`config.mk`:
```
export PLATFORM = ihp-sg13g2
export DESIGN_NAME = voq_match_scheduler
export DESIGN_NICKNAME = d
export VERILOG_FILES = /design/src/rtl/voq_match_scheduler.sv
export SDC_FILE = /design/constraint.sdc
export NUM_CORES = 1
export LEC_CHECK = 0
export ABC_CLOCK_PERIOD_IN_PS = 2000
export BUFFER_PORTS_ARGS = -buffer_cell sg13g2_buf_4
export CAP_MARGIN = 0
export CORE_UTILIZATION = 58
export DETAILED_ROUTE_END_ITERATION = 7
export GPL_TIMING_DRIVEN = 1
export PLACE_DENSITY = 0.79
export SYNTH_ARGS = -nofsm -noshare
export SYNTH_HDL_FRONTEND = slang
export SYNTH_SLANG_ARGS = --single-unit
```
`constraint.sdc`:
```
create_clock -name clk -period 2 [get_ports clk]
set_input_delay 0 -clock clk [delete_from_list [all_inputs] [get_ports clk]]
set_output_delay 0 -clock clk [all_outputs]
set_load 0.05 [all_outputs]
```
`src/rtl/voq_match_scheduler.sv`:
```
// Purpose : sequential 4x4 crossbar scheduler, one ingress visited per cycle with per-ingress round-robin VOQ pick.
// Latency : sched_start at edge T -> PICK over T+1..T+4 -> sched_done high after edge T+4 -> IDLE after edge T+5.
// Backpr. : none; sched_start while busy is dropped, not queued.
// Ports   : clk/reset_n (sync, active-low); sched_start + voq_empty[16] in;
//           busy, sched_done, sched_valid[4], sched_sel[8] (2b egress per ingress), egress_taken[4] out.
module voq_match_scheduler #(
  parameter int PORT_NUM = 4
) (
  input  logic        clk,
  input  logic        reset_n,
  input  logic        sched_start,
  input  logic [15:0] voq_empty,
  output logic        busy,
  output logic        sched_done,
  output logic [3:0]  sched_valid,
  output logic [7:0]  sched_sel,
  output logic [3:0]  egress_taken
);

  typedef enum logic [1:0] {
    IDLE = 2'd0,
    PICK = 2'd1,
    DONE = 2'd2
  } state_t;

  state_t          state_q, state_d;
  logic [1:0]      step_q, step_d;
  logic [15:0]     snap_q, snap_d;
  logic [3:0]      valid_q, valid_d;
  logic [3:0][1:0] sel_q, sel_d;
  logic [3:0]      taken_q, taken_d;
  logic [3:0][1:0] voq_ptr_q, voq_ptr_d;
  logic [1:0]      ing_ptr_q, ing_ptr_d;

  // Pick for the ingress visited this cycle
  logic [1:0] visit_ing;
  logic [1:0] cand;
  logic       pick_vld;
  logic [1:0] pick_egr;

  // State register
  always_ff @(posedge clk) begin
    if (!reset_n) begin
      state_q   <= IDLE;
      step_q    <= 2'd0;
      snap_q    <= 16'd0;
      valid_q   <= 4'd0;
      sel_q     <= '0;
      taken_q   <= 4'd0;
      voq_ptr_q <= '0;
      ing_ptr_q <= 2'd0;
    end else begin
      state_q   <= state_d;
      step_q    <= step_d;
      snap_q    <= snap_d;
      valid_q   <= valid_d;
      sel_q     <= sel_d;
      taken_q   <= taken_d;
      voq_ptr_q <= voq_ptr_d;
      ing_ptr_q <= ing_ptr_d;
    end
  end

  // Next-state logic
  always_comb begin
    state_d = state_q;
    case (state_q)
      IDLE:    if (sched_start) state_d = PICK;
      PICK:    if (step_q == 2'd3) state_d = DONE;
      DONE:    state_d = IDLE;
      default: state_d = IDLE;
    endcase
  end

  // Round-robin scan: first egress at/after the ingress's pointer that is
  // non-empty in the snapshot and not already claimed this round.
  always_comb begin
    visit_ing = ing_ptr_q + step_q;
    cand      = 2'd0;
    pick_vld  = 1'b0;
    pick_egr  = 2'd0;
    for (int k = 0; k < 4; k++) begin
      cand = voq_ptr_q[visit_ing] + 2'(k);
      if (!pick_vld && !snap_q[{visit_ing, cand}] && !taken_q[cand]) begin
        pick_vld = 1'b1;
        pick_egr = cand;
      end
    end
  end

  // Datapath and pointer updates
  always_comb begin
    step_d    = step_q;
    snap_d    = snap_q;
    valid_d   = valid_q;
    sel_d     = sel_q;
    taken_d   = taken_q;
    voq_ptr_d = voq_ptr_q;
    ing_ptr_d = ing_ptr_q;
    case (state_q)
      IDLE: begin
        // Previous round's result stays visible until the next round is accepted
        if (sched_start) begin
          snap_d  = voq_empty;
          valid_d = 4'd0;
          sel_d   = '0;
          taken_d = 4'd0;
          step_d  = 2'd0;
        end
      end
      PICK: begin
        if (pick_vld) begin
          valid_d[visit_ing] = 1'b1;
          sel_d[visit_ing]   = pick_egr;
          taken_d[pick_egr]  = 1'b1;
        end
        step_d = step_q + 2'd1;
      end
      DONE: begin
        // Matched ingresses move their pointer past the egress they just won
        for (int i = 0; i < 4; i++) begin
          if (valid_q[i]) voq_ptr_d[i] = sel_q[i] + 2'd1;
        end
        ing_ptr_d = ing_ptr_q + 2'd1;
      end
      default: ;
    endcase
  end

  // Output logic
  always_comb begin
    busy         = (state_q != IDLE);
    sched_done   = (state_q == DONE);
    sched_valid  = valid_q;
    sched_sel    = sel_q;
    egress_taken = taken_q;
  end

endmodule

```
== Word level (Yosys, flattened, before mapping) ==
Cells that the tools add are included.
Storage, ports and cells
  bits in registers: 46
  bits of input ports: 19
  output and inout port bits: 18
  word-level logic and storage cells: 121
Cells by class
  add/sub/neg operators: 10
  magnitude comparators: 12
  equality and inequality tests: 6
  muxes and demuxes: 46
  bitwise logic cells: 2
  reductions and logical operators: 31
Operators with widths (number)
  $lt 4x5->1 const B: 4
  $lt 2x3->1 const B: 6
  $mux 2: 9
  $bmux 1 s4: 4
  $mux 8: 2
  $pmux 4 s2: 2
  $pmux 8 s2: 1
  $add 2x1->2 const B: 7
  $mux 1: 14
  $reduce_and 2->1: 7
  $mux 4: 3
  $logic_not 1->1: 11
  $logic_and 1x1->1: 9
  $bmux 1 s2: 4
  $bwmux 8: 1
  $or 4x4->4: 2
  $pmux 2 s2: 2
  $ne 2x2->1 const B: 3
  $add 2x2->2 const B: 2
  $bmux 2 s2: 1
  $demux 1 s2: 2
  $demux 2 s2: 1
  $eq 2x2->1 const B: 2
  $ge 2x1->1 const B: 2
  5 further kinds: 6

== Longest topological paths before layout ==
Gate-level depths: netlist of run 1.
  word-level depth: 27
  gate-level depth with buffers: 10
  depth with buffers taken out: 8

== Worst setup path after synthesis of run 1 ==
No wires, ideal clock.
  path type: register to register
  start point: register step_q[1]
  end point: register sel_q, in the netlist sched_sel[4]
  setup time: 0.118 ns
  data arrival time: 1.748 ns
  setup slack: 0.135 ns
  cell stages (with the launch flop): 10
  period minus slack after synthesis: 1.865 ns
  path through: dfrbpq_1 xor2_1 mux2_1 buf_8 a221oi_1 a22oi_1 mux2_1 a221oi_1 o21ai_1 mux2_1
On the way
  word-level cells in the longest chain between the ends: 23
  elaborated cells between the ends (all ways): 58
  those cells by class: 4 x add/sub; 2 x order compare; 1 x eq/ne; 31 x mux; 20 x reduce/logical
RTL lines
  from (decl): line 27  | logic [1:0] step_q, step_d;
  from (signal assigned): line 54  | step_q <= step_d;
  $add 2x2->2 (*): line 78  | visit_ing = ing_ptr_q + step_q;
  branches (longest 22 deep; another with $add 2x1->2)
  to (signal assigned): line 57  | sel_q <= sel_d;
  to (decl): line 30  | logic [3:0][1:0] sel_q, sel_d;
Every way passes the cells marked *. The select of a mux whose other input is x is not followed.
A chain may end at the register's enable or synchronous reset.

== Final worst setup path of run 1 ==
  start point: register ing_ptr_q[1]
  end point: register sel_q, in the netlist sched_sel[3]
On the way
  word-level cells in the longest chain between the ends: 23
  elaborated cells between the ends (all ways): 58
  those cells by class: 4 x add/sub; 2 x order compare; 1 x eq/ne; 31 x mux; 20 x reduce/logical
RTL lines
  from (decl): line 33  | logic [1:0] ing_ptr_q, ing_ptr_d;
  from (signal assigned): line 60  | ing_ptr_q <= ing_ptr_d;
  $add 2x2->2 (*): line 78
  branches (longest 22 deep; another with $add 2x1->2)
Marked as above.

==> results of run 1 <==
==> layer usage <==
layer | GRT usage | wire (µm)
Metal4 | 0.001811 | 279
Metal2 | 0.2240 | 5006
Metal3 | 0.1286 | 3989
Metal5 | 0 | 11
==> final cells by class <==
type	instances	area, µm²	share of cell area
Clock inverter	2	10.89	0.001791
Timing Repair Buffer	85	972.5	0.1600
Multi-Input combinational cell	203	2302	0.3788
Clock buffer	9	130.6	0.02149
Inverter	13	70.76	0.01164
Tie cell	46	333.8	0.05493
Sequential cell	46	2257	0.3713
==> layout by cell type, fill, tap and decap left out, drive strengths merged, types with 4 or more instances in the layout <==
cell type / count
tiehi: 46
dlygate4sd3: 4
dfrbpq: 46
and4: 4
a21oi: 13
o21ai: 14
nand3: 7
a221oi: 7
mux2: 36
nand2: 23
xnor2: 7
nor2b: 12
and2: 43
a22oi: 10
nor2: 10
buf: 90
inv: 15
==> worst min-delay path by stage <==
stage | to | slack, ns | cells past startpoint
global placement | voq_ptr_q[0]$_SDFFE_PN0P_ | 0.19 | 2
detailed placement | voq_ptr_q[0]$_SDFFE_PN0P_ | 0.19 | 2
floorplan | state_q[1]$_SDFFE_PN0P_ | 0.17 | 3
finish | snap_q[12]$_SDFFE_PN0P_ | 0.02 | 3
global route | snap_q[2]$_SDFFE_PN0P_ | 0.0009 | 3
CTS | snap_q[1]$_SDFFE_PN0P_ | 0.009 | 3
==> worst reg2reg max path: cells and delay by family, from the launching register on <==
family	cells	stage delay, ns
AO/OA/AOI/OAI	3	0.42
XOR/XNOR	1	0.12
buffers and inverters	3	0.35
flip-flops	1	0.21
multiplexers	3	0.55
AND/OR/NAND/NOR	1	0.12
==> synthesized netlist by cell type <==
library cell	n
buf_8	2
a221oi_1	7
nor3_1	3
a21oi_1	13
buf_1	6
tiehi	1
and2_2	1
inv_1	13
dfrbpq_1	46
nand4_1	1
a22oi_1	10
and4_1	4
xor2_1	2
a21o_1	3
mux4_1	1
o21ai_1	14
nand2_1	23
nand3_1	7
nand2b_1	3
nor2_1	10
and2_1	42
nor2b_1	12
dlygate4sd2_1	1
mux2_2	4
buf_4	2
mux2_1	32
or2_1	3
nor4_1	1
xnor2_1	7
==> state kept, by name, indices dropped and copies added, names as in the netlist <==
signal        cells
sched_valid       4
step_q            2
state_q           2
ing_ptr_q         2
snap_q           16
voq_ptr_q         8
egress_taken      4
sched_sel         8
==> logic make-up (layout without fill, tap and decap cells) <==
kind of cell,after synthesis,in the layout,synth area share
AO/OA/AOI/OAI,47,47,0.1037
XOR/XNOR,9,9,0.02748
buffers and inverters,24,109,0.04313
flip-flops,46,46,0.4741
multiplexers,37,37,0.1470
other,1,46,0.001527
AND/OR/NAND/NOR,110,110,0.2031
==> where the power goes <==
| part | total (mW) | internal, mW | switching [mW] |
|---|---|---|---|
| registers | 1.30 | 1.28 | 0.0180 |
| clock network | 0.370 | 0.168 | 0.202 |
| logic | 0.249 | 0.125 | 0.124 |
| total | 1.92 | 1.57 | 0.344 |
==> repair_timing <==
action / CTS / global route
setup buffers: 0 / 3
hold endpoints to repair: 1 / 3
hold buffers: 1 / 3
resized for setup: 0 / 12
endpoints found under the setup margin: 0 / 14
==> out/metrics.csv, run 1 <==
metric;value;unit
ios;37;
p_leak;151.6;nW
path_buf_inv;3;
drive_gt1_frac;0.1609;
drv_cap;0;
cts_buffers;9;
finalWorstSetupSlack;0.1221;ns
worstSetupPathType;reg -> reg;
path_depth;11;
finalCritPeriodShare;0.9390;
first_global_vias;2316;
whs;0.02142;ns
crit_start;ing_ptr_q[1]$_SDFFE_PN0P_;
hold_class;in -> reg;
dp_hpwl;7320;µm
crit_family;multiplexers;
cpMostUsedCell;mux2_1;
power.density;315.5;nW/µm²
final_cells;404;
drv_fanout;0;
finClkSkew;0.007169;ns
wl_per_cell;22.99;µm
synthCells;274;
setup_tns;0;ns
root_buffer;buf_4;
r2r_cells;11;
ys_ff_latch;46;
syn_area_per_cell;17.35;µm²
grt_first_pass_wirelength;14780;µm
fin_area;6078;µm²
initial_core_util;0.6059;
r2r_end;sched_sel[3]$_SDFFE_PN0P_;
start_kind;flip-flop;
routabilityCongestion;0.4994;
cts.sinks;46;
min_from;voq_empty[12];
fin_nets;423;
dp_slack;0.08158;ns
cp_data_arrival_time;2.00;ns
endpoint;sched_sel[3]$_SDFFE_PN0P_;
drtIter0Drc;166;
total_power;1.918;mW
dieArea;15760;µm²
clkLatencyLatePin;0.24;ns
coreArea;7845;µm²
yosysTopAreaCell;dfrbpq_1;
cts_tree;built;
cp_max_fo;7;
reg2reg_from;ing_ptr_q[1]$_SDFFE_PN0P_;
antenna_found_initial;0;
drc;0;
grt_max_degree;9;
io_buffers;36;
maxSlewHeadroom;0.8401;
diodes;0;
die_h;125.5;µm
die_w;125.5;µm
via_count;2266;
drv_slew;0;
nWellTaps;0;
htreeDepth;3;
detail_route.first_pass.iterations;4;
cpPeakStageDelay;0.21;ns
via_per_inst;5.609;
wl;9287;µm
final_util;0.7747;
crit_path_cell_trace;xnor2_1 -> buf_8 -> buf_2 -> mux2_1 -> a22oi_1 -> nand2_1 -> mux2_1 -> a221oi_1 -> buf_2 -> o21ai_1 -> mux2_1;
vdd_drop_max;3.210;mV
crit_required;2.12;ns
finalHoldViolCount;0;
yosysSeqAreaShare;0.4741;
clk_path_buf_depth;2;
clk_pin_slew;0.05;ns
post-route-min-period;1.878;ns
postRouteAntennaNets;0;
status;finished, final reports clean;
fillCellCount;329;
fmax;0.5325;GHz
tightest_slew;0.4009;ns
r2r_setup_slack;0.12;ns
yosys-top-cells-area;dfrbpq_1 (47%), mux2_1 (12%), and2_1 (8.0%);
synthesis.area;4754;µm²
crit_slowest_cell;dfrbpq_2;
synth_top_cell_area_share;0.4741;
ys_types;29;
setup_viol;0;
grtUsageTotal;0.08558;
place_area;5810;µm²
num_rows;23;
endpoint_kind;flip-flop;
grt.overflow.total;0;
yosys_warnings;1;
syn2layout_area_growth;27.86;%
dp.cells;386;
No activity file was read; power rests on OpenSTA's default activity.
==> run 2, diff against run 1 <==
PLACE_DENSITY = not set   (was 0.79)
PLACE_DENSITY_LB_ADDON = 0.2   (was not set)
==> run 2 against run 1 <==
Against the previous run:
- fmax fell by 1.7%
- sequential cell count did not move
- sequential power barely moved
- first-iteration DRC count rose by 19%
- critical path depth fell by 1
- worst hold slack improved by 0.0046 ns
- utilization fell by 2.0 points
- clock power barely moved
- global-route usage fell by 0.53 points
- die area did not move
- wire length fell by 1.4%
==> out/metrics.csv, run 2 (synthesized netlist as in run 1, its figures left out) <==
metric;value;unit;change
syn2layout_area_growth;24.50;%;
final_cell_mix;tiehi (46), buf_4 (45), dfrbpq_1 (44), and2_1 (42), mux2_1 (31);;
drv_fanout;0;;unchanged
die_w;125.5;µm;unchanged
wl_metal2;4828;µm;-3.6%
coreArea;7845;µm²;unchanged
ios;37;;unchanged
endpoint_kind;flip-flop;;
root_buffer;buf_4;;
status;finished, final reports clean;;
cp_max_fo;6;;-1
p_leak;155.0;nW;+2.3%
setup_tns;0;ns;unchanged
nWellTaps;0;;unchanged
dp_hpwl;7181;µm;-1.9%
diodes;0;;unchanged
cts_tree;built;;
crit_slowest_cell;dfrbpq_2;;
dieArea;15760;µm²;unchanged
routabilityCongestion;0.4765;;-4.6%
via_count;2202;;-2.8%
drtIter0Drc;198;;+19%
clkLatencyLatePin;0.23;ns;about the same
wl_per_cell;23.54;µm;+2.4%
vdd_drop_max;4.674;mV;+46%
grt.overflow.total;0;;unchanged
first_global_vias;2210;;-4.6%
cp_data_arrival_time;2.02;ns;+0.02 ns
fillCellCount;358;;+8.8%
power.share.combinational;0.124;;-0.006
drv_slew;0;;unchanged
worstSetupPathType;reg -> reg;;
antenna_found_initial;0;;unchanged
multiInputGateArea;2308;µm²;+0.24%
wl;9159;µm;-1.4%
power_frac_seq;0.681;;+0.004
maxSlewHeadroom;0.8418;;+0.001666
fmax;0.5232;GHz;-1.7%
detail_route.first_pass.iterations;4;;unchanged
seqCellArea;2257;µm²;unchanged
dr_wl_metal4;484;µm;+73%
whs;0.02605;ns;+0.004630 ns
drv_cap;0;;unchanged
finalWorstSetupSlack;0.08871;ns;-0.03335 ns
cpPeakStageDelay;0.21;ns;about the same
initial_core_util;0.6059;;unchanged
grt_max_degree;9;;unchanged
hold_class;in -> reg;;
finalCritPeriodShare;0.9556;;+0.01667
fin_nets;408;;-3.5%
p_clk_frac;0.195;;+0.002
largest_register;snap_q;;
drive_gt1_frac;0.1594;;-0.001508
top_layer;Metal5;;
tightest_slew;0.3967;ns;-0.004177 ns
total_power;1.905;mW;-0.69%
finalHoldViolCount;0;;unchanged
start_kind;flip-flop;;
post-route-min-period;1.911;ns;+0.03335 ns
grt_first_pass_wirelength;13970;µm;-5.5%
io_buffers;36;;unchanged
drc;0;;unchanged
p_int;1.563;mW;-0.65%
htreeDepth;3;;unchanged
power.density;321.8;nW/µm²;+2.0%
num_rows;23;;unchanged
clk_pin_slew;0.05;ns;about the same
dp.cells;370;;-4.1%
wl_metal3;3836;µm;-3.8%
clk_path_buf_depth;2;;unchanged
switching_power;340.9;µW;-0.87%
finClkSkew;0.007032;ns;-0.0001367 ns
cts.sinks;46;;unchanged
via_per_inst;5.661;;+0.92%
final_common_cell;tiehi;;
postRouteAntennaNets;0;;unchanged
setup_viol;0;;unchanged
crit_required;2.11;ns;about the same
cts_buffers;9;;unchanged
swShare;0.1790;;-0.0003282
grtUsageTotal;0.08024;;-0.005336
crit_path_cell_trace;xnor2_1 -> buf_2 -> mux2_1 -> a22oi_1 -> and2_1 -> and4_1 -> a221oi_1 -> buf_2 -> o21ai_1 -> mux2_1;;
largest_reg_flops;16;;unchanged
die_h;125.5;µm;unchanged
dp_slack;-0.05990;ns;-0.1415 ns
final_cells;389;;-3.7%
-- run 2: cell count changes in the layout (fill, tap and decap cells not counted), sizes merged --
| cell | previous run | this run |
|---|---|---|
| dlygate4sd3 | 4 | 3 |
| buf | 90 | 76 |
-- run 2: worst max-delay path, delay by kind of cell, from the launching register on --
kind	cells	cell delay [ns]
buf+inv	2	0.28
flops	1	0.21
compound gates	3	0.38
xor+xnor	1	0.14
simple gates	2	0.39
mux	2	0.39
-- run 2: what timing repair did --
action                     in CTS  in global routing
gates resized for setup         0                 11
hold endpoints to repair        2                  2
hold buffers                    1                  2
setup endpoints to repair      10                 13
setup buffers                   1                  4
pin swaps                       1                  8
-- run 2: power groups by stage --
stage	clock, mW	sequential (mW)	combinational [mW]
after floorplan	0	1.32	0.141
after global placement	0	1.31	0.217
after detailed placement	0	1.31	0.221
after CTS	0.378	1.30	0.223
after global routing	0.414	1.30	0.255
final	0.371	1.30	0.236
-- run 2: cell type report --
type | instances | area share
clock buffer | 9 | 0.02207
clock inverter | 2 | 0.001839
inverter | 13 | 0.01196
sequential | 46 | 0.3814
timing repair buffer | 70 | 0.1364
tie | 46 | 0.05641
multi-input combinational | 203 | 0.3899
-- run 2: layer usage --
| layer | track usage | up-vias |
|---|---|---|
| Metal5 | 0 | - |
| Metal4 | 0 | 2 |
| Metal3 | 0.1218 | 82 |
| Metal2 | 0.2101 | 950 |
| Metal1 | - | 1168 |
-- run 2: path summary, 6_finish.rpt --
check	from	to	slack [ns]	cells after the start
setup / recovery	step_q[1]$_SDFFE_PN0P_	sched_sel[6]$_SDFFE_PN0P_	0.09	10
hold / removal	voq_empty[3]	snap_q[3]$_SDFFE_PN0P_	0.03	3
setup reg to reg	step_q[1]$_SDFFE_PN0P_	sched_sel[6]$_SDFFE_PN0P_	0.09	10
hold reg to reg	sched_valid[1]$_SDFFE_PN0P_	sched_valid[1]$_SDFFE_PN0P_	0.31	2
-- run 2: per-stage QoR --
stage / area [µm²] / utilization
3_5_place_dp: 5657 / 0.7211
4_1_cts: 5822 / 0.7421
3_3_place_gp: 5657 / 0.7211
5_1_grt: 5919 / 0.7544
2_1_floorplan: 5080 / -
6_report: 5919 / 0.7544
